$ cat config.mk
export PLATFORM = ihp-sg13g2
export DESIGN_NAME = tt_um_alu_dec
export DESIGN_NICKNAME = d
export VERILOG_FILES = /design/src/rtl/tt_um_alu_dec.sv
export SDC_FILE = /design/constraint.sdc
export NUM_CORES = 1
export LEC_CHECK = 0
export BUFFER_PORTS_ARGS = -buffer_cell sg13g2_buf_1
export CELL_PAD_IN_SITES_DETAIL_PLACEMENT = 1
export CELL_PAD_IN_SITES_GLOBAL_PLACEMENT = 1
export CORE_ASPECT_RATIO = 0.9
export CORE_MARGIN = 35
export CORE_UTILIZATION = 43
export CTS_BUF_LIST = sg13g2_buf_8
export DETAILED_ROUTE_END_ITERATION = 7
export PLACE_DENSITY_LB_ADDON = 0.08
export SLEW_MARGIN = 20
export SYNTH_ARGS = -nofsm -noshare
export SYNTH_HDL_FRONTEND = slang
export SYNTH_SLANG_ARGS = --single-unit
export TNS_END_PERCENT = 10
$ cat constraint.sdc
create_clock -name clk -period 1 [get_ports clk]
set_clock_uncertainty 0.05 [all_clocks]
set_input_delay 0.3 -clock clk [delete_from_list [all_inputs] [get_ports clk]]
set_output_delay 0.3 -clock clk [all_outputs]
set_load 0.01 [all_outputs]
$ cat src/rtl/tt_um_alu_dec.sv
// ---------------------------------------------------------------------------
// tt_um_alu_dec
//
// Stream decryptor and result buffer for the ALU's ENC operation. The ALU
// encrypts a packed operand byte as {a,b} ^ 8'hAB. This tile accepts bytes
// over a valid/ready handshake. Depending on the sampled mode it does one of
// four things:
//   00 decrypt          - push ui_in ^ key
//   01 key load         - key <= ui_in; nothing is pushed
//   10 passthrough      - push ui_in unchanged
//   11 rolling decrypt  - push ui_in ^ key, then rotate key left by one
// Results go into a 2-entry FIFO that the host drains at its own pace.
//
// Ports
//   clk      clock; all state changes on the rising edge
//   rst_n    asynchronous active-low reset
//   ena      tile enable (ignored)
//   ui_in    input byte (cipher, key or passthrough byte)
//   uio_in   [0] in_valid, [1] out_ready, [3:2] mode, [7:4] unused
//   uo_out   FIFO head byte while out_valid=1, otherwise 8'h00
//   uio_out  [7] out_valid, [6] in_ready, [5:4] FIFO count, [3:0] zero
//   uio_oe   constant 8'hF0 (upper nibble of uio drives status)
// ---------------------------------------------------------------------------
module tt_um_alu_dec #(
  parameter logic [7:0] DEFAULT_KEY = 8'hAB
) (
  input  logic       clk,
  input  logic       rst_n,
  input  logic       ena,
  input  logic [7:0] ui_in,
  input  logic [7:0] uio_in,
  output logic [7:0] uo_out,
  output logic [7:0] uio_out,
  output logic [7:0] uio_oe
);

  localparam logic [1:0] MODE_DEC  = 2'b00;
  localparam logic [1:0] MODE_KEY  = 2'b01;
  localparam logic [1:0] MODE_PASS = 2'b10;
  localparam logic [1:0] MODE_ROLL = 2'b11;

  // Control decode
  logic       in_valid;
  logic       out_ready;
  logic [1:0] mode;

  assign in_valid  = uio_in[0];
  assign out_ready = uio_in[1];
  assign mode      = uio_in[3:2];

  // Tile enable and the spare control bits carry no meaning here.
  logic unused_inputs;
  assign unused_inputs = &{1'b0, ena, uio_in[7:4]};

  // State
  logic [7:0] mem_q [2];
  logic [7:0] mem_d [2];
  logic       rd_ptr_q, rd_ptr_d;
  logic       wr_ptr_q, wr_ptr_d;
  logic [1:0] count_q,  count_d;
  logic [7:0] key_q,    key_d;

  // Handshake status is a function of registered count only, so in_ready
  // never loops back combinationally through out_ready or in_valid.
  logic in_ready;
  logic out_valid;
  logic accept;
  logic push;
  logic pop;
  logic [7:0] push_data;

  assign in_ready  = (count_q != 2'd2);
  assign out_valid = (count_q != 2'd0);
  assign accept    = in_valid & in_ready;
  assign push      = accept & (mode != MODE_KEY);
  assign pop       = out_valid & out_ready;

  // Both decrypt modes use the key as it stood before this edge.
  assign push_data = (mode == MODE_PASS) ? ui_in : (ui_in ^ key_q);

  always_comb begin
    key_d = key_q;
    if (accept) begin
      case (mode)
        MODE_KEY:  key_d = ui_in;
        MODE_ROLL: key_d = {key_q[6:0], key_q[7]};
        default:   key_d = key_q;
      endcase
    end
  end

  always_comb begin
    rd_ptr_d = rd_ptr_q ^ pop;
    wr_ptr_d = wr_ptr_q ^ push;
    count_d  = count_q;
    case ({push, pop})
      2'b10:   count_d = count_q + 2'd1;
      2'b01:   count_d = count_q - 2'd1;
      default: count_d = count_q;
    endcase
  end

  // Storage entries: each one loads only when the write pointer selects it.
  for (genvar gi = 0; gi < 2; gi++) begin : g_mem
    always_comb begin
      mem_d[gi] = mem_q[gi];
      if (push && (wr_ptr_q == 1'(gi))) begin
        mem_d[gi] = push_data;
      end
    end

    always_ff @(posedge clk or negedge rst_n) begin
      if (!rst_n) begin
        mem_q[gi] <= 8'h00;
      end else begin
        mem_q[gi] <= mem_d[gi];
      end
    end
  end

  always_ff @(posedge clk or negedge rst_n) begin
    if (!rst_n) begin
      rd_ptr_q <= 1'b0;
      wr_ptr_q <= 1'b0;
      count_q  <= 2'd0;
      key_q    <= DEFAULT_KEY;
    end else begin
      rd_ptr_q <= rd_ptr_d;
      wr_ptr_q <= wr_ptr_d;
      count_q  <= count_d;
      key_q    <= key_d;
    end
  end

  // Outputs
  assign uo_out  = out_valid ? mem_q[rd_ptr_q] : 8'h00;
  assign uio_out = {out_valid, in_ready, count_q, 4'b0000};
  assign uio_oe  = 8'hF0;

  // MODE_DEC is the default arm of the data mux; named for readability.
  logic unused_mode_dec;
  assign unused_mode_dec = &{1'b0, MODE_DEC};

endmodule

$ cat ihp-sg13g2_excerpts/config.mk
# From ihp-sg13g2/config.mk (excerpt)
# The design's config.mk overrides what is set with ?=.
export DONT_USE_CELLS += \
sg13g2_lgcp_1 \
sg13g2_sighold \
sg13g2_slgcp_1 \
sg13g2_dfrbp_2
export CORE_MARGIN ?= 17.5
export PLACE_DENSITY ?= 0.65
export MIN_ROUTING_LAYER    ?= Metal2
export MAX_ROUTING_LAYER    ?= Metal5
$ cat ihp-sg13g2_excerpts/tech.lef
# From ihp-sg13g2/lef/sg13g2_tech.lef (excerpt)
LAYER Metal1
  TYPE ROUTING ;
  DIRECTION HORIZONTAL ;
  PITCH 0.42 ;
  WIDTH 0.16 ;
END Metal1
LAYER Metal2
  TYPE ROUTING ;
  DIRECTION VERTICAL ;
  PITCH 0.48 ;
  WIDTH 0.20 ;
END Metal2
LAYER Metal3
  TYPE ROUTING ;
  DIRECTION HORIZONTAL ;
  PITCH 0.42 ;
  WIDTH 0.20 ;
END Metal3
LAYER Metal4
  TYPE ROUTING ;
  DIRECTION VERTICAL ;
  PITCH 0.48 ;
  WIDTH 0.20 ;
END Metal4
LAYER Metal5
  TYPE ROUTING ;
  DIRECTION HORIZONTAL ;
  PITCH 0.42 ;
  WIDTH 0.20 ;
END Metal5
# From ihp-sg13g2/lef/sg13g2_stdcell.lef (excerpt)
SITE CoreSite
  CLASS CORE ;
  SIZE 0.48 BY 3.78 ;
END CoreSite
$ cat ihp-sg13g2_excerpts/setRC.tcl
# From ihp-sg13g2/setRC.tcl (excerpt)
# kohm/um and pF/um, for estimates until the routed wires are extracted.
set_layer_rc -layer Metal2 -resistance 2.53519E-03 -capacitance 1.69121E-04
set_layer_rc -layer Metal3 -resistance 1.54329E-03 -capacitance 1.82832E-04
set_layer_rc -layer Metal4 -resistance 6.31424E-04 -capacitance 1.66454E-04
set_layer_rc -layer Metal5 -resistance 6.84051E-04 -capacitance 8.57431E-05
set_wire_rc -signal -resistance 2.07259E-03 -capacitance 1.73072E-04
set_wire_rc -clock -resistance 2.48603E-03 -capacitance 1.44812E-04
$ cat ihp-sg13g2_excerpts/cells.lib
/* An excerpt, not the whole library; the values are those that the flow read. It holds, for a
   selection of cell families, the type with the most total area after synthesis of run 1. It also
   covers part of the worst setup path after synthesis of run 1. Delay tables are given for some
   arcs of that path, cut to the rows and columns near its slews and loads. Other cells, attributes
   and tables are omitted. */
/* ihp-sg13g2/lib/sg13g2_stdcell_typ_1p20V_25C.lib */
library (sg13g2_stdcell_typ_1p20V_25C) {
  delay_model : table_lookup;
  capacitive_load_unit (1,pf);
  leakage_power_unit : "1pW";
  time_unit : "1ns";
  voltage_unit : "1V";
  nom_temperature : 25;
  nom_voltage : 1.2;
  operating_conditions (sg13g2_stdcell_typ_1p20V_25C) {
    process : 1;
    temperature : 25;
    voltage : 1.2;
  }
  lu_table_template (TIMING_DELAY_7x7ds1) {
    variable_1 : input_net_transition;
    variable_2 : total_output_net_capacitance;
  }
  cell (sg13g2_buf_1) {
    area : 7.2576;
    cell_leakage_power : 110.317;
    pin (X) {
      direction : "output";
      function : "A";
    }
    pin (A) {
      direction : "input";
      capacitance : 0.00226339;
      rise_capacitance : 0.00229273;
      fall_capacitance : 0.00223405;
    }
  }
  cell (sg13g2_buf_16) {
    area : 45.36;
    pin (X) {
      direction : "output";
      function : "A";
      timing () {
        related_pin : "A";
        timing_sense : positive_unate;
        timing_type : combinational;
        cell_fall (TIMING_DELAY_7x7ds1) {
          index_1 ("0.0186, 0.0966");
          index_2 ("0.001, 0.3744");
          values ( \
            "0.0631229, 0.12956", \
            "0.100157, 0.167888" \
          );
        }
      }
    }
    pin (A) {
      direction : "input";
      capacitance : 0.0170499;
      rise_capacitance : 0.0173358;
      fall_capacitance : 0.016764;
    }
  }
  cell (sg13g2_buf_4) {
    area : 14.5152;
    pin (X) {
      direction : "output";
      function : "A";
      timing () {
        related_pin : "A";
        timing_sense : positive_unate;
        timing_type : combinational;
        cell_fall (TIMING_DELAY_7x7ds1) {
          index_1 ("0.0186, 0.0966, 0.174");
          index_2 ("0.001, 0.0936, 0.156");
          values ( \
            "0.0624446, 0.126646, 0.162059", \
            "0.0998451, 0.165055, 0.200625", \
            "0.124525, 0.191821, 0.227359" \
          );
        }
      }
    }
    pin (A) {
      direction : "input";
      capacitance : 0.00370215;
      rise_capacitance : 0.0038592;
      fall_capacitance : 0.00354511;
    }
  }
  cell (sg13g2_dfrbpq_1) {
    area : 48.9888;
    cell_leakage_power : 510.516;
    pin (Q) {
      direction : "output";
      function : "IQ";
    }
    pin (CLK) {
      direction : "input";
      capacitance : 0.00276968;
      rise_capacitance : 0.00296935;
      fall_capacitance : 0.00253673;
    }
    pin (D) {
      direction : "input";
      capacitance : 0.00141962;
      rise_capacitance : 0.00140953;
      fall_capacitance : 0.00142972;
    }
    pin (RESET_B) {
      direction : "input";
      capacitance : 0.00508666;
      rise_capacitance : 0.00509659;
      fall_capacitance : 0.00507838;
    }
    ff (IQ,IQN) {
      clear : "RESET_B'";
      clocked_on : "CLK";
      next_state : "D";
    }
  }
  cell (sg13g2_nand2_1) {
    area : 7.2576;
    cell_leakage_power : 81.2456;
    pin (Y) {
      direction : "output";
      function : "!(A*B)";
    }
    pin (A) {
      direction : "input";
      capacitance : 0.00288593;
      rise_capacitance : 0.00292764;
      fall_capacitance : 0.00284422;
    }
    pin (B) {
      direction : "input";
      capacitance : 0.00297812;
      rise_capacitance : 0.00309603;
      fall_capacitance : 0.0028602;
    }
  }
  cell (sg13g2_nand2b_2) {
    area : 14.5152;
    pin (Y) {
      direction : "output";
      function : "!(!A_N*B)";
      timing () {
        related_pin : "A_N";
        timing_sense : positive_unate;
        timing_type : combinational;
        cell_rise (TIMING_DELAY_7x7ds1) {
          index_1 ("0.0186, 0.0966");
          index_2 ("0.001, 0.0468");
          values ( \
            "0.0679004, 0.13623", \
            "0.107314, 0.176272" \
          );
        }
      }
    }
    pin (A_N) {
      direction : "input";
      capacitance : 0.00219968;
      rise_capacitance : 0.00223209;
      fall_capacitance : 0.00216728;
    }
    pin (B) {
      direction : "input";
      capacitance : 0.00561566;
      rise_capacitance : 0.00570838;
      fall_capacitance : 0.00552294;
    }
  }
  cell (sg13g2_nand4_1) {
    area : 10.8864;
    pin (Y) {
      direction : "output";
      function : "!(A*B*C*D)";
      timing () {
        related_pin : "D";
        timing_sense : negative_unate;
        timing_type : combinational;
        cell_fall (TIMING_DELAY_7x7ds1) {
          index_1 ("0.0186, 0.0966");
          index_2 ("0.001, 0.0234");
          values ( \
            "0.0829563, 0.26089", \
            "0.108794, 0.289985" \
          );
        }
      }
    }
    pin (A) {
      direction : "input";
      capacitance : 0.00287103;
      rise_capacitance : 0.00290247;
      fall_capacitance : 0.00283958;
    }
    pin (B) {
      direction : "input";
      capacitance : 0.00301034;
      rise_capacitance : 0.00310698;
      fall_capacitance : 0.00291369;
    }
    pin (C) {
      direction : "input";
      capacitance : 0.00302907;
      rise_capacitance : 0.00313842;
      fall_capacitance : 0.00291972;
    }
    pin (D) {
      direction : "input";
      capacitance : 0.00299934;
      rise_capacitance : 0.00312127;
      fall_capacitance : 0.00287742;
    }
  }
  cell (sg13g2_o21ai_1) {
    area : 9.072;
    cell_leakage_power : 126.64;
    pin (Y) {
      direction : "output";
      function : "!((A1+A2)*B1)";
      timing () {
        related_pin : "A1";
        timing_sense : negative_unate;
        timing_type : combinational;
        cell_rise (TIMING_DELAY_7x7ds1) {
          index_1 ("0.0186, 0.0966, 0.174");
          index_2 ("0.001, 0.0234, 0.039");
          values ( \
            "0.0668415, 0.223627, 0.330984", \
            "0.0953483, 0.256032, 0.363672", \
            "0.113884, 0.283765, 0.391799" \
          );
        }
      }
    }
    pin (A1) {
      direction : "input";
      capacitance : 0.00337155;
      rise_capacitance : 0.00346418;
      fall_capacitance : 0.00327892;
    }
    pin (A2) {
      direction : "input";
      capacitance : 0.0033406;
      rise_capacitance : 0.00352754;
      fall_capacitance : 0.00315366;
    }
    pin (B1) {
      direction : "input";
      capacitance : 0.00320963;
      rise_capacitance : 0.00329962;
      fall_capacitance : 0.00311964;
    }
  }
}
# Use of the excerpt's cells after synthesis of run 1
[synth_cells_by_type]
columns = ["cell", "n", "total_area_um2"]
rows = [
  ["dfrbpq_1", 28, 1371.7],
  ["nand2_1", 38, 275.8],
  ["o21ai_1", 28, 254.0],
  ["buf_1", 16, 116.1],
  ["buf_16", 2, 90.7],
  ["buf_4", 2, 29.0],
  ["nand2b_2", 2, 29.0],
  ["nand4_1", 2, 21.8],
  ["types not in the excerpt (18)", 62, 642.3],
  ["total", 180, 2830.4],
]

# Worst setup path after synthesis of run 1, arc by arc
# No wires, ideal clock.
[synth_launch]
path_kind = "input-to-reg"
input_arrival_ns = 0.3000
[synth_path_arcs]
columns = ["cell", "pins", "edge_in_out", "input_transition_ns", "load_cap_pF", "arc_delay_ns", "t_out_ns"]
rows = [
  ["nand2b_2", "A_N -> Y", "rise -> rise", 0.0000, 0.0249, 0.0941, 0.3941],
  ["nand4_1", "D -> Y", "rise -> fall", 0.0671, 0.0036, 0.1195, 0.5136],
  ["buf_4", "A -> X", "fall -> fall", 0.0812, 0.0339, 0.1156, 0.6291],
  ["buf_16", "A -> X", "fall -> fall", 0.0420, 0.0320, 0.0798, 0.7089],
  ["o21ai_1", "A1 -> Y", "fall -> rise", 0.0227, 0.0014, 0.0712, 0.7801],
]
[synth_path_end]
arrival_ns = 0.7801
t_required_ns = 0.8221
slack_ns = 0.0419

==> results of run 1 <==
[cell usage in the layout, fill, tap and decap left out, types with 4 or more instances in the layout]
| cell type | synthesis | layout |
|---|---|---|
| nand2_1 | 38 | 38 |
| xnor2_1 | 7 | 7 |
| buf_4 | 2 | 5 |
| o21ai_1 | 28 | 28 |
| nor2_1 | 8 | 8 |
| a21oi_2 | 0 | 4 |
| nand2b_1 | 10 | 10 |
| tielo | 1 | 8 |
| buf_1 | 16 | 29 |
| dfrbpq_1 | 28 | 25 |
| tiehi | 1 | 4 |
| a21oi_1 | 12 | 8 |
| buf_2 | 1 | 14 |
| nand3_1 | 5 | 5 |
| buf_8 | 1 | 13 |
[layer usage]
layer,wire length [um],vias to the layer above
Metal4,7,0
Metal5,0,-
Metal3,2910,3
Metal1,-,687
Metal2,3360,586
[metrics by stage]
| stage | area, um^2 | utilization (%) | std cells |
|---|---|---|---|
| after detailed placement | 3170 | 51.7 | 220 |
| final | 3380 | 55.1 | 229 |
| after global placement | 3170 | 51.7 | 220 |
| after CTS | 3350 | 54.6 | 229 |
| after floorplan | 2900 | - | 190 |
| after global routing | 3380 | 55.1 | 229 |
[synth_stat cells, drive strengths merged]
cell type / number
a21oi: 12
buf: 22
inv: 2
nand4: 2
xnor2: 7
nand2: 39
mux2: 3
nand2b: 12
o21ai: 28
dfrbpq: 28
nand3b: 1
nand3: 5
tielo: 1
xor2: 3
nor2: 9
a22oi: 1
nor2b: 3
and2: 1
tiehi: 1
[state kept, by name, indices dropped and copies added, names as in the netlist]
register	count
wr_ptr_q	1
count_q	2
mem_q	16
rd_ptr_q	1
key_q	8
[worst max path at each step]
stage / slack (ns) / cells after the start / endpoint / from
after floorplan: 0.04 / 5 / mem_q[2] / uio_in[3]
after global placement: -0.05 / 6 / mem_q[5] / uio_in[3]
after detailed placement: -0.1 / 6 / mem_q[3] / uio_in[3]
after CTS: -0.06 / 4 / uo_out[1] / rd_ptr_q
after global routing: -0.12 / 4 / uo_out[2] / rd_ptr_q
final: -0.06 / 4 / uo_out[7] / rd_ptr_q
[timing repair]
item,CTS,global route
setup buffers,4,0
cloned,0,0
setup endpoints to repair,9,22
pin swaps,3,5
resized for setup,13,6
[worst register-to-register path: cells and delay by family (launching register included)]
| family | cells | stage delay [ns] |
|---|---|---|
| flip-flops | 1 | 0.20 |
| buffers and inverters | 2 | 0.21 |
| AND/OR/NAND/NOR | 2 | 0.25 |
| AO/OA/AOI/OAI | 1 | 0.10 |
[power by group]
group	internal [mW]	switching, mW
registers	2.12	0.177
logic	0.625	0.622
clock network	0.370	0.270
total	3.12	1.07
[kinds of logic after synthesis]
kind of cell	count (synthesis)	synth area share [%]
flip-flops	28	48.5
XOR/XNOR	10	5.13
other	2	0.513
multiplexers	3	1.92
buffers and inverters	24	9.87
AO/OA/AOI/OAI	41	13.2
AND/OR/NAND/NOR	72	20.9
[final cells by class]
type | count | share of cell area [%]
tie | 12 | 2.58
multi-input combinational | 126 | 35.1
inverter | 2 | 0.322
timing repair buffer | 56 | 17.7
sequential | 28 | 40.8
clock buffer | 5 | 3.49
==> summary.txt, run 1 <==
Global routing
  • Initial antenna violation count: 0
  • Vias in the first global route: 1407
  • GRT Util Overall: under 10%
  • Most used routing layer: Metal2
  • Total gr overflow: 0
  • GR Layer Usage Metal3: approximately 6.3%
  • Largest net degree at the start of global routing: 9
  • Metal4 Use GR: 0%
  • First-pass GRT wire length: around 9400 um
  • Metal2 Usage GRT: ~8.7%

Clocking
  • Hold buffer count at CTS: 0
  • CTS Root Cell: buf_8
  • Clock-pin slew on the worst setup and hold paths: 0.03 ns
  • TritonCTS clock tree: done
  • Clock sink count: 28
  • H-tree depth: 2
  • CTS Buffer Depth: 2
  • CTS buffer count: 5
  • Latest clock arrival within the worst-skew pair: about 0.15 ns

Floorplanning
  • Die area: around 0.023 mm^2
  • Core area: just over 0.006 mm^2
  • Starting Density: a little under half
  • Die Wd: about 160 um
  • IO Pins: between 40 and 50
  • Tap cells: 0
  • Num rows: 19
  • Die Y: approximately 150 um

Synthesis
  • Area of the mapped netlist: about 0.0028 mm^2
  • Share of the synthesized area in the top cell type: just under 50%
  • Post-synthesis register bit count: 28
  • Area leader, netlist: dfrbpq_1
  • Netlist cell types: 26
  • Sequential area share after synthesis: roughly half
  • Ys Warns: 1
  • Synth area leaders: dfrbpq_1, nand2_1, o21ai_1
  • Mapped Cells: 180
  • Syn avg cell area: roughly 16 um^2

STA
  • Hold slack final: roughly 0.23 ns
  • Fmax: between 900 and 1000 MHz
  • Max-fanout violation count: 0
  • Final period util: 106%
  • Max-Slew Margin vs Limit: between 80% and 90%
  • Final Setup Violations: 9
  • Final Max Slew Viols: 0
  • Tmin final: 1.06 ns
  • Unrepaired setup endpoints after global routing: yes
  • Worst Tran Pin Value: about 0.25 ns
  • TNS Setup: -0.422 ns
  • Setup WS post-layout: -0.0598 ns
  • Final Hold Vio Count: 0

Pwr
  • Pwr dens: between 1000 and 1500 mW/mm^2
  • Tot Pwr: between 4 and 5 mW
  • Worst VDD drop: 5.97 mV
  • Leakage: 171 nW

Setup path
  • R2r startpoint: count_q[0]
  • Kind of critical path: flip-flop to primary output
  • Cell Chain, Critical Path: buf_8 > nand2b_1 > a21oi_2 > buf_2
  • Critical path arrival: 0.71 ns
  • R2r setup slk: 0.05 ns
  • Critical path required time: roughly 0.65 ns
  • FF-to-FF End: mem_q[12]
  • CP bufs+invs: 2
  • CP Max Fanout: 8
  • Crit-path max cell delay: approximately 0.21 ns
  • CP Capture Type: primary output
  • Cells on worst reg2reg path: 5
  • Startpoint types: flip-flop
  • Crit-path slowest cell: dfrbpq_2
  • CP top delay family: flip-flops

Layout
  • FF/Latch Area: 0.00138 mm^2
  • Syn-to-layout area delta: 19.4%
  • Antenna diodes: 0
  • Area occupied by multi-input gates: 0.00119 mm^2
  • Final nets: 250
  • # fillers: 425
  • Share of layout cells above drive strength 1: between 10% and 20%

Routing
  • Antenna Nets Post-Route: 0
  • Drc violations: 0
  • Initial DRC Count: 23
  • DR pass1 iterations: 4
  • Via/cell ratio: ~5.6
  • Total routed wirelength: between 6000 and 7000 um
  • DR WL/cell: 27.4 um
  • Via count: approximately 1300

Placed design
  • Dpl hpwl: between 5000 and 6000 um
  • IO buf count: 25
  • Global placer's final weighted congestion: roughly 0.53
  • Dpl ws: -0.0992 ns

Hold path
  • Worst min path class: flip-flop to flip-flop
  • Hold Crit Start: mem_q[1]
  • Worst Hold Endpoint: mem_q[1]
  • Hold Path Stages: 2

Job
  • Max-cap check violation count: 0

Run status
  • Outcome: finished with violations
  • Failing checks: negative setup slack
No activity file was read; power rests on OpenSTA's default activity.
==> inputs of run 2 (changes only) <==
- SKIP_CTS_REPAIR_TIMING: not set -> 1
==> summary.txt, run 2 (same netlist as run 1, synthesis figures left out) <==
Floorplanning
  • Die area: 0.0229 mm^2 (unchanged)
  • IO Pins: 43 (unchanged)
  • Core area: 0.00614 mm^2 (unchanged)
  • Die Wd: 156 um (unchanged)
  • Num rows: 19 (unchanged)
  • Die Y: 147 um (unchanged)
  • Starting Density: 46.1% (unchanged)
  • Tap cells: 0 (unchanged)

Routing
  • Initial DRC Count: 16 (-30%)
  • Via/cell ratio: 5.62 (+0.83%)
  • DR WL/cell: 27.5 um (+0.31%)
  • Antenna Nets Post-Route: 0 (unchanged)
  • Via count: 1281 (+0.39%)
  • DR pass1 iterations: 4 (unchanged)
  • Drc violations: 0 (unchanged)
  • Total routed wirelength: 6280 um (-0.13%)

Clocking
  • CTS buffer count: 5 (unchanged)
  • CTS Buffer Depth: 2 (unchanged)
  • Clock-pin slew on the worst setup and hold paths: 0.03 ns (about the same)
  • H-tree depth: 2 (unchanged)
  • TritonCTS clock tree: done
  • CTS Root Cell: buf_8
  • Latest clock arrival within the worst-skew pair: 0.15 ns (about the same)
  • Clock sink count: 28 (unchanged)

Setup path
  • Crit-path max cell delay: 0.22 ns (about the same)
  • Cell Chain, Critical Path: buf_8 > nand2b_1 > a21oi_2 > buf_2
  • R2r setup slk: 0.05 ns (about the same)
  • Critical path required time: 0.65 ns (about the same)
  • CP Capture Type: primary output
  • Kind of critical path: flip-flop to primary output
  • CP Max Fanout: 8 (unchanged)
  • FF-to-FF End: mem_q[12]
  • Critical path arrival: 0.72 ns (about the same)
  • Crit-path slowest cell: dfrbpq_2
  • Cells on worst reg2reg path: 5 (unchanged)
  • Startpoint types: flip-flop
  • R2r startpoint: count_q[0]

STA
  • Unrepaired setup endpoints after global routing: yes
  • Tmin final: 1.07 ns (+0.0107 ns)
  • Max-fanout violation count: 0 (unchanged)
  • Final Max Slew Viols: 0 (unchanged)
  • Final period util: 107% (+1.1 points)
  • Final Hold Vio Count: 0 (unchanged)
  • TNS Setup: -0.462 ns (-0.0401 ns)
  • Final Setup Violations: 9 (unchanged)
  • Setup WS post-layout: -0.0705 ns (-0.0107 ns)
  • Hold slack final: 0.233 ns (-0.0000140 ns)
  • Max-Slew Margin vs Limit: 90.1% (+0.12 points)
  • Fmax: 934 MHz (-1.0%)
  • Worst Tran Pin Value: 0.249 ns (-0.00302 ns)

Pwr
  • Comb pwr share: 29.4% (-0.4 points)
  • Switching share of power: 25.6% (about the same)
  • Leakage: 172 nW (+0.78%)
  • Pwr dens: 1240 mW/mm^2 (about the same)
  • Clk pwr share: 15.4% (about the same)
  • Sequential fraction of design power: 55.2% (+0.3 points)
  • Worst VDD drop: 8.11 mV (+36%)
  • P_sw: 1.07 mW (-0.31%)
  • P_int: 3.10 mW (-0.40%)

Layout
  • Final nets: 249 (-0.40%)
  • Commonest non-fill, non-tap cell in the layout: nand2_1
  • Commonest cells after routing, fill and taps aside: nand2_1, buf_1, o21ai_1
  • Syn-to-layout area delta: 19.0%
  • # fillers: 420 (-1.2%)
  • Biggest regs: mem_q: 16 flops, key_q: 8 flops, count_q: 2 flops
  • Antenna diodes: 0 (unchanged)
  • Max FFs per register: 16 (unchanged)
  • Most flops, register: mem_q
  • Share of layout cells above drive strength 1: 18.0% (-0.79 points)

Job
  • Max-cap check violation count: 0 (unchanged)

Hold path
  • Worst Hold Endpoint: mem_q[1]
  • Hold Path Stages: 2 (unchanged)
  • Hold Crit Start: mem_q[1]
  • Worst min path class: flip-flop to flip-flop

Placed design
  • Global placer's final weighted congestion: 0.532 (unchanged)
  • Dpl hpwl: 5220 um (unchanged)
  • IO buf count: 25 (unchanged)

Global routing
  • First-pass GRT wire length: 9320 um (-0.77%)
  • Total gr overflow: 0 (unchanged)
  • Initial antenna violation count: 0 (unchanged)
  • Largest net degree at the start of global routing: 9 (unchanged)
  • Vias in the first global route: 1384 (-1.6%)
  • GRT Util Overall: 3.66% (-0.030 points)

Run status
  • Failing checks: negative setup slack
  • Outcome: finished with violations
[run 2: cell types whose count changed in the layout (fill, tap and decap cells not counted), sizes merged]
cell	previous run	this run
buf	61	60
[run 2: final cells by class]
class	count	area, um^2	area share [%]
Inverter	2	10.9	0.323
Tie cell	12	87.1	2.59
Clock buffer	5	118	3.50
Multi-Input combinational cell	126	1190	35.2
Timing Repair Buffer	55	588	17.5
Sequential cell	28	1380	40.9
[run 2: per-stage QoR]
stage	util, %	total power [mW]	instance area (um^2)	instances	setup slack, ns
final	54.9	4.17	3370	228	-0.0705
after global routing	54.9	4.39	3370	228	-0.115
after CTS	53.6	4.09	3290	225	-0.150
after detailed placement	51.7	3.45	3170	220	-0.0992
after global placement	51.7	3.36	3170	220	-0.0527
after floorplan	-	2.99	2900	190	0.0419
[run 2: per-layer routing]
metal | wire length (um) | global-route usage (%) | up-vias
Metal4 | 57 | 0 | 0
Metal5 | 0 | 0 | -
Metal3 | 2910 | 6.28 | 12
Metal1 | - | - | 686
Metal2 | 3310 | 8.58 | 583
[run 2: worst max-delay path, delay by kind of cell, from the launching register on]
kind                   cells  cell delay (ns)
DFF                        1             0.22
buffers and inverters      2             0.19
and+or+nand+nor            1             0.09
AOI/OAI and AO/OA          1             0.07
[run 2: worst max path at each step]
| stage | from | to | slack [ns] | depth (start not counted) |
|---|---|---|---|---|
| after global routing | rd_ptr_q | uo_out[4] | -0.11 | 4 |
| after detailed placement | uio_in[3] | mem_q[3] | -0.1 | 6 |
| after floorplan | uio_in[3] | mem_q[2] | 0.04 | 5 |
| final | rd_ptr_q | uo_out[6] | -0.07 | 4 |
| after CTS | rd_ptr_q | uo_out[6] | -0.15 | 4 |
| after global placement | uio_in[3] | mem_q[5] | -0.05 | 6 |
[run 2: power groups by stage]
stage	registers (mW)	clock network [mW]	logic [mW]
CTS	2.30	0.653	1.14
floorplan	2.26	0	0.734
global placement	2.29	0	1.07
detailed placement	2.31	0	1.14
finish	2.30	0.641	1.23
global route	2.34	0.687	1.37
==> inputs of run 3 (changes only) <==
- CELL_PAD_IN_SITES_GLOBAL_PLACEMENT: 1 -> 2
- CORE_UTILIZATION: 43 -> 35
- SKIP_LAST_GASP: not set -> 1
==> summary.txt, run 3 (same netlist as run 1, synthesis figures left out) <==
Floorplanning
  • Starting Density: 37.7% (-8.4 points)
  • Die area: 0.0256 mm^2 (+12%)
  • Core area: 0.00751 mm^2 (+22%)
  • Tap cells: 0 (unchanged)
  • Die Y: 155 um (+5.7%)
  • Num rows: 21 (+2)
  • IO Pins: 43 (unchanged)
  • Die Wd: 165 um (+6.0%)

Layout
  • Max FFs per register: 16 (unchanged)
  • Design area: 0.00334 mm^2 (-0.86%)
  • FF/Latch Area: 0.00138 mm^2 (-0.13%)
  • # fillers: 537 (+28%)
  • Commonest cells after routing, fill and taps aside: nand2_1, buf_1, o21ai_1
  • Most flops, register: mem_q
  • Biggest regs: mem_q: 16 flops, key_q: 8 flops, count_q: 2 flops
  • Share of layout cells above drive strength 1: 17.3% (-0.73 points)
  • Syn-to-layout area delta: 17.9%
  • Area occupied by multi-input gates: 0.00119 mm^2 (+0.46%)
  • Antenna diodes: 0 (unchanged)
  • Commonest non-fill, non-tap cell in the layout: nand2_1
  • Final nets: 247 (-0.80%)
  • Final core utilization: 44.5% (-10 points)

Run status
  • Outcome: finished with violations
  • Failing checks: negative setup slack

STA
  • Setup WS post-layout: -0.0667 ns (+0.00378 ns)
  • Unrepaired setup endpoints after global routing: yes
  • TNS Setup: -0.416 ns (+0.0459 ns)
  • Max-Slew Margin vs Limit: 88.9% (-1.2 points)
  • Hold slack final: 0.231 ns (-0.00194 ns)
  • Final Setup Violations: 10 (+1)
  • Max-fanout violation count: 0 (unchanged)
  • Final period util: 107% (-0.38 points)
  • Final Max Slew Viols: 0 (unchanged)
  • Fmax: 937 MHz (+0.35%)
  • Worst Tran Pin Value: 0.279 ns (+0.0297 ns)
  • Final Hold Vio Count: 0 (unchanged)
  • Tmin final: 1.07 ns (-0.00378 ns)

Hold path
  • Worst Hold Endpoint: mem_q[0]
  • Hold Path Stages: 2 (unchanged)
  • Hold Crit Start: mem_q[0]
  • Worst min path class: flip-flop to flip-flop

Clocking
  • TritonCTS clock tree: done
  • H-tree depth: 2 (unchanged)
  • CTS Root Cell: buf_8
  • CTS buffer count: 5 (unchanged)
  • Clock-pin slew on the worst setup and hold paths: 0.03 ns (about the same)
  • Clock sink count: 28 (unchanged)
  • Latest clock arrival within the worst-skew pair: 0.14 ns (about the same)
  • CTS Buffer Depth: 2 (unchanged)

Placed design
  • Placed cell areas: 0.00315 mm^2 (-0.63%)
  • IO buf count: 25 (unchanged)
  • Dpl hpwl: 5080 um (-2.6%)
  • Global placer's final weighted congestion: 0.528 (-0.79%)
  • Dpl ws: -0.115 ns (-0.0163 ns)

Global routing
  • GRT Util Overall: 3.24% (-0.42 points)
  • Total gr overflow: 0 (unchanged)
  • Vias in the first global route: 1432 (+3.5%)
  • Initial antenna violation count: 0 (unchanged)
  • First-pass GRT wire length: 9240 um (-0.77%)
  • Largest net degree at the start of global routing: 9 (unchanged)

Setup path
  • R2r startpoint: count_q[0]
  • Crit-path slowest cell: dfrbpq_2
  • Kind of critical path: flip-flop to primary output
  • Critical path arrival: 0.72 ns (about the same)
  • Cell Chain, Critical Path: buf_8 > nand2b_1 > a21oi_2 > buf_2
  • Critical path required time: 0.65 ns (about the same)
  • FF-to-FF End: mem_q[4]
  • Cells on worst reg2reg path: 4 (-1)
  • CP top delay family: flip-flops
  • Crit-path max cell delay: 0.22 ns (about the same)
  • CP Capture Type: primary output
  • R2r setup slk: 0.03 ns (-0.02 ns)
  • CP bufs+invs: 2 (unchanged)
  • Startpoint types: flip-flop
  • CP Max Fanout: 8 (unchanged)

Pwr
  • Pwr dens: 1220 mW/mm^2 (-1.1%)
  • Leakage: 260 nW (+51%)
  • Worst VDD drop: 6.21 mV (-23%)

Routing
  • Via count: 1255 (-2.0%)
  • WL Metal4: 0 um (-100%)
  • Initial DRC Count: 45 (+29)
  • Detail Route Metal3 WL: 3060 um (+5.0%)
  • Drc violations: 0 (unchanged)
  • Via/cell ratio: 5.55 (-1.2%)
  • DR WL/cell: 26.2 um (-4.6%)
  • Antenna Nets Post-Route: 0 (unchanged)
  • Metal2 Wirelength: 2880 um (-13%)
  • DR pass1 iterations: 4 (unchanged)
  • Total routed wirelength: 5930 um (-5.5%)

Job
  • Max-cap check violation count: 0 (unchanged)
[run 3: worst reg2reg max path, stage by stage (launching register included)]
cell and delay (ns):
dfrbpq_1 0.20, nand2b_2 0.12, nand4_1 0.19, buf_2 0.17, o21ai_1 0.10
[run 3: worst max path at each step]
stage | startpoint | endpoint | slack [ns] | cells past startpoint
2_1_floorplan | uio_in[3] | mem_q[2] | 0.04 | 5
3_3_place_gp | uio_in[3] | mem_q[5] | -0.08 | 5
3_5_place_dp | uio_in[3] | mem_q[6] | -0.12 | 5
4_1_cts | rd_ptr_q | uo_out[7] | -0.16 | 4
5_1_grt | rd_ptr_q | uo_out[7] | -0.12 | 4
6_report | rd_ptr_q | uo_out[7] | -0.07 | 4
[run 3: through the flow]
| stage | power, mW | cells |
|---|---|---|
| 5_1_grt | 4.33 | 226 |
| 6_report | 4.09 | 226 |
| 4_1_cts | 4.01 | 226 |
| 3_5_place_dp | 3.38 | 221 |
| 3_3_place_gp | 3.33 | 221 |
| 2_1_floorplan | 2.99 | 190 |
[run 3: power breakdown]
part | switching, mW | total, mW | internal [mW]
combinational | 0.588 | 1.16 | 0.570
clock | 0.257 | 0.627 | 0.369
sequential | 0.183 | 2.30 | 2.12
total | 1.03 | 4.09 | 3.06
[run 3: metal layers]
| metal | part of all wire (%) | GRT usage, % | vias to the layer above |
|---|---|---|---|
| Metal3 | 52 | 6.23 | 0 |
| Metal4 | 0 | 0 | 0 |
| Metal5 | 0 | 0 | - |
| Metal1 | - | - | 679 |
| Metal2 | 48 | 6.74 | 576 |
[run 3: cell type report]
type	count	area share (%)
multi-input cells	126	35.7
tie cells	12	2.61
repair buffers	53	16.6
inverters	2	0.326
clock buffers	5	3.53
flip-flops and latches	28	41.2
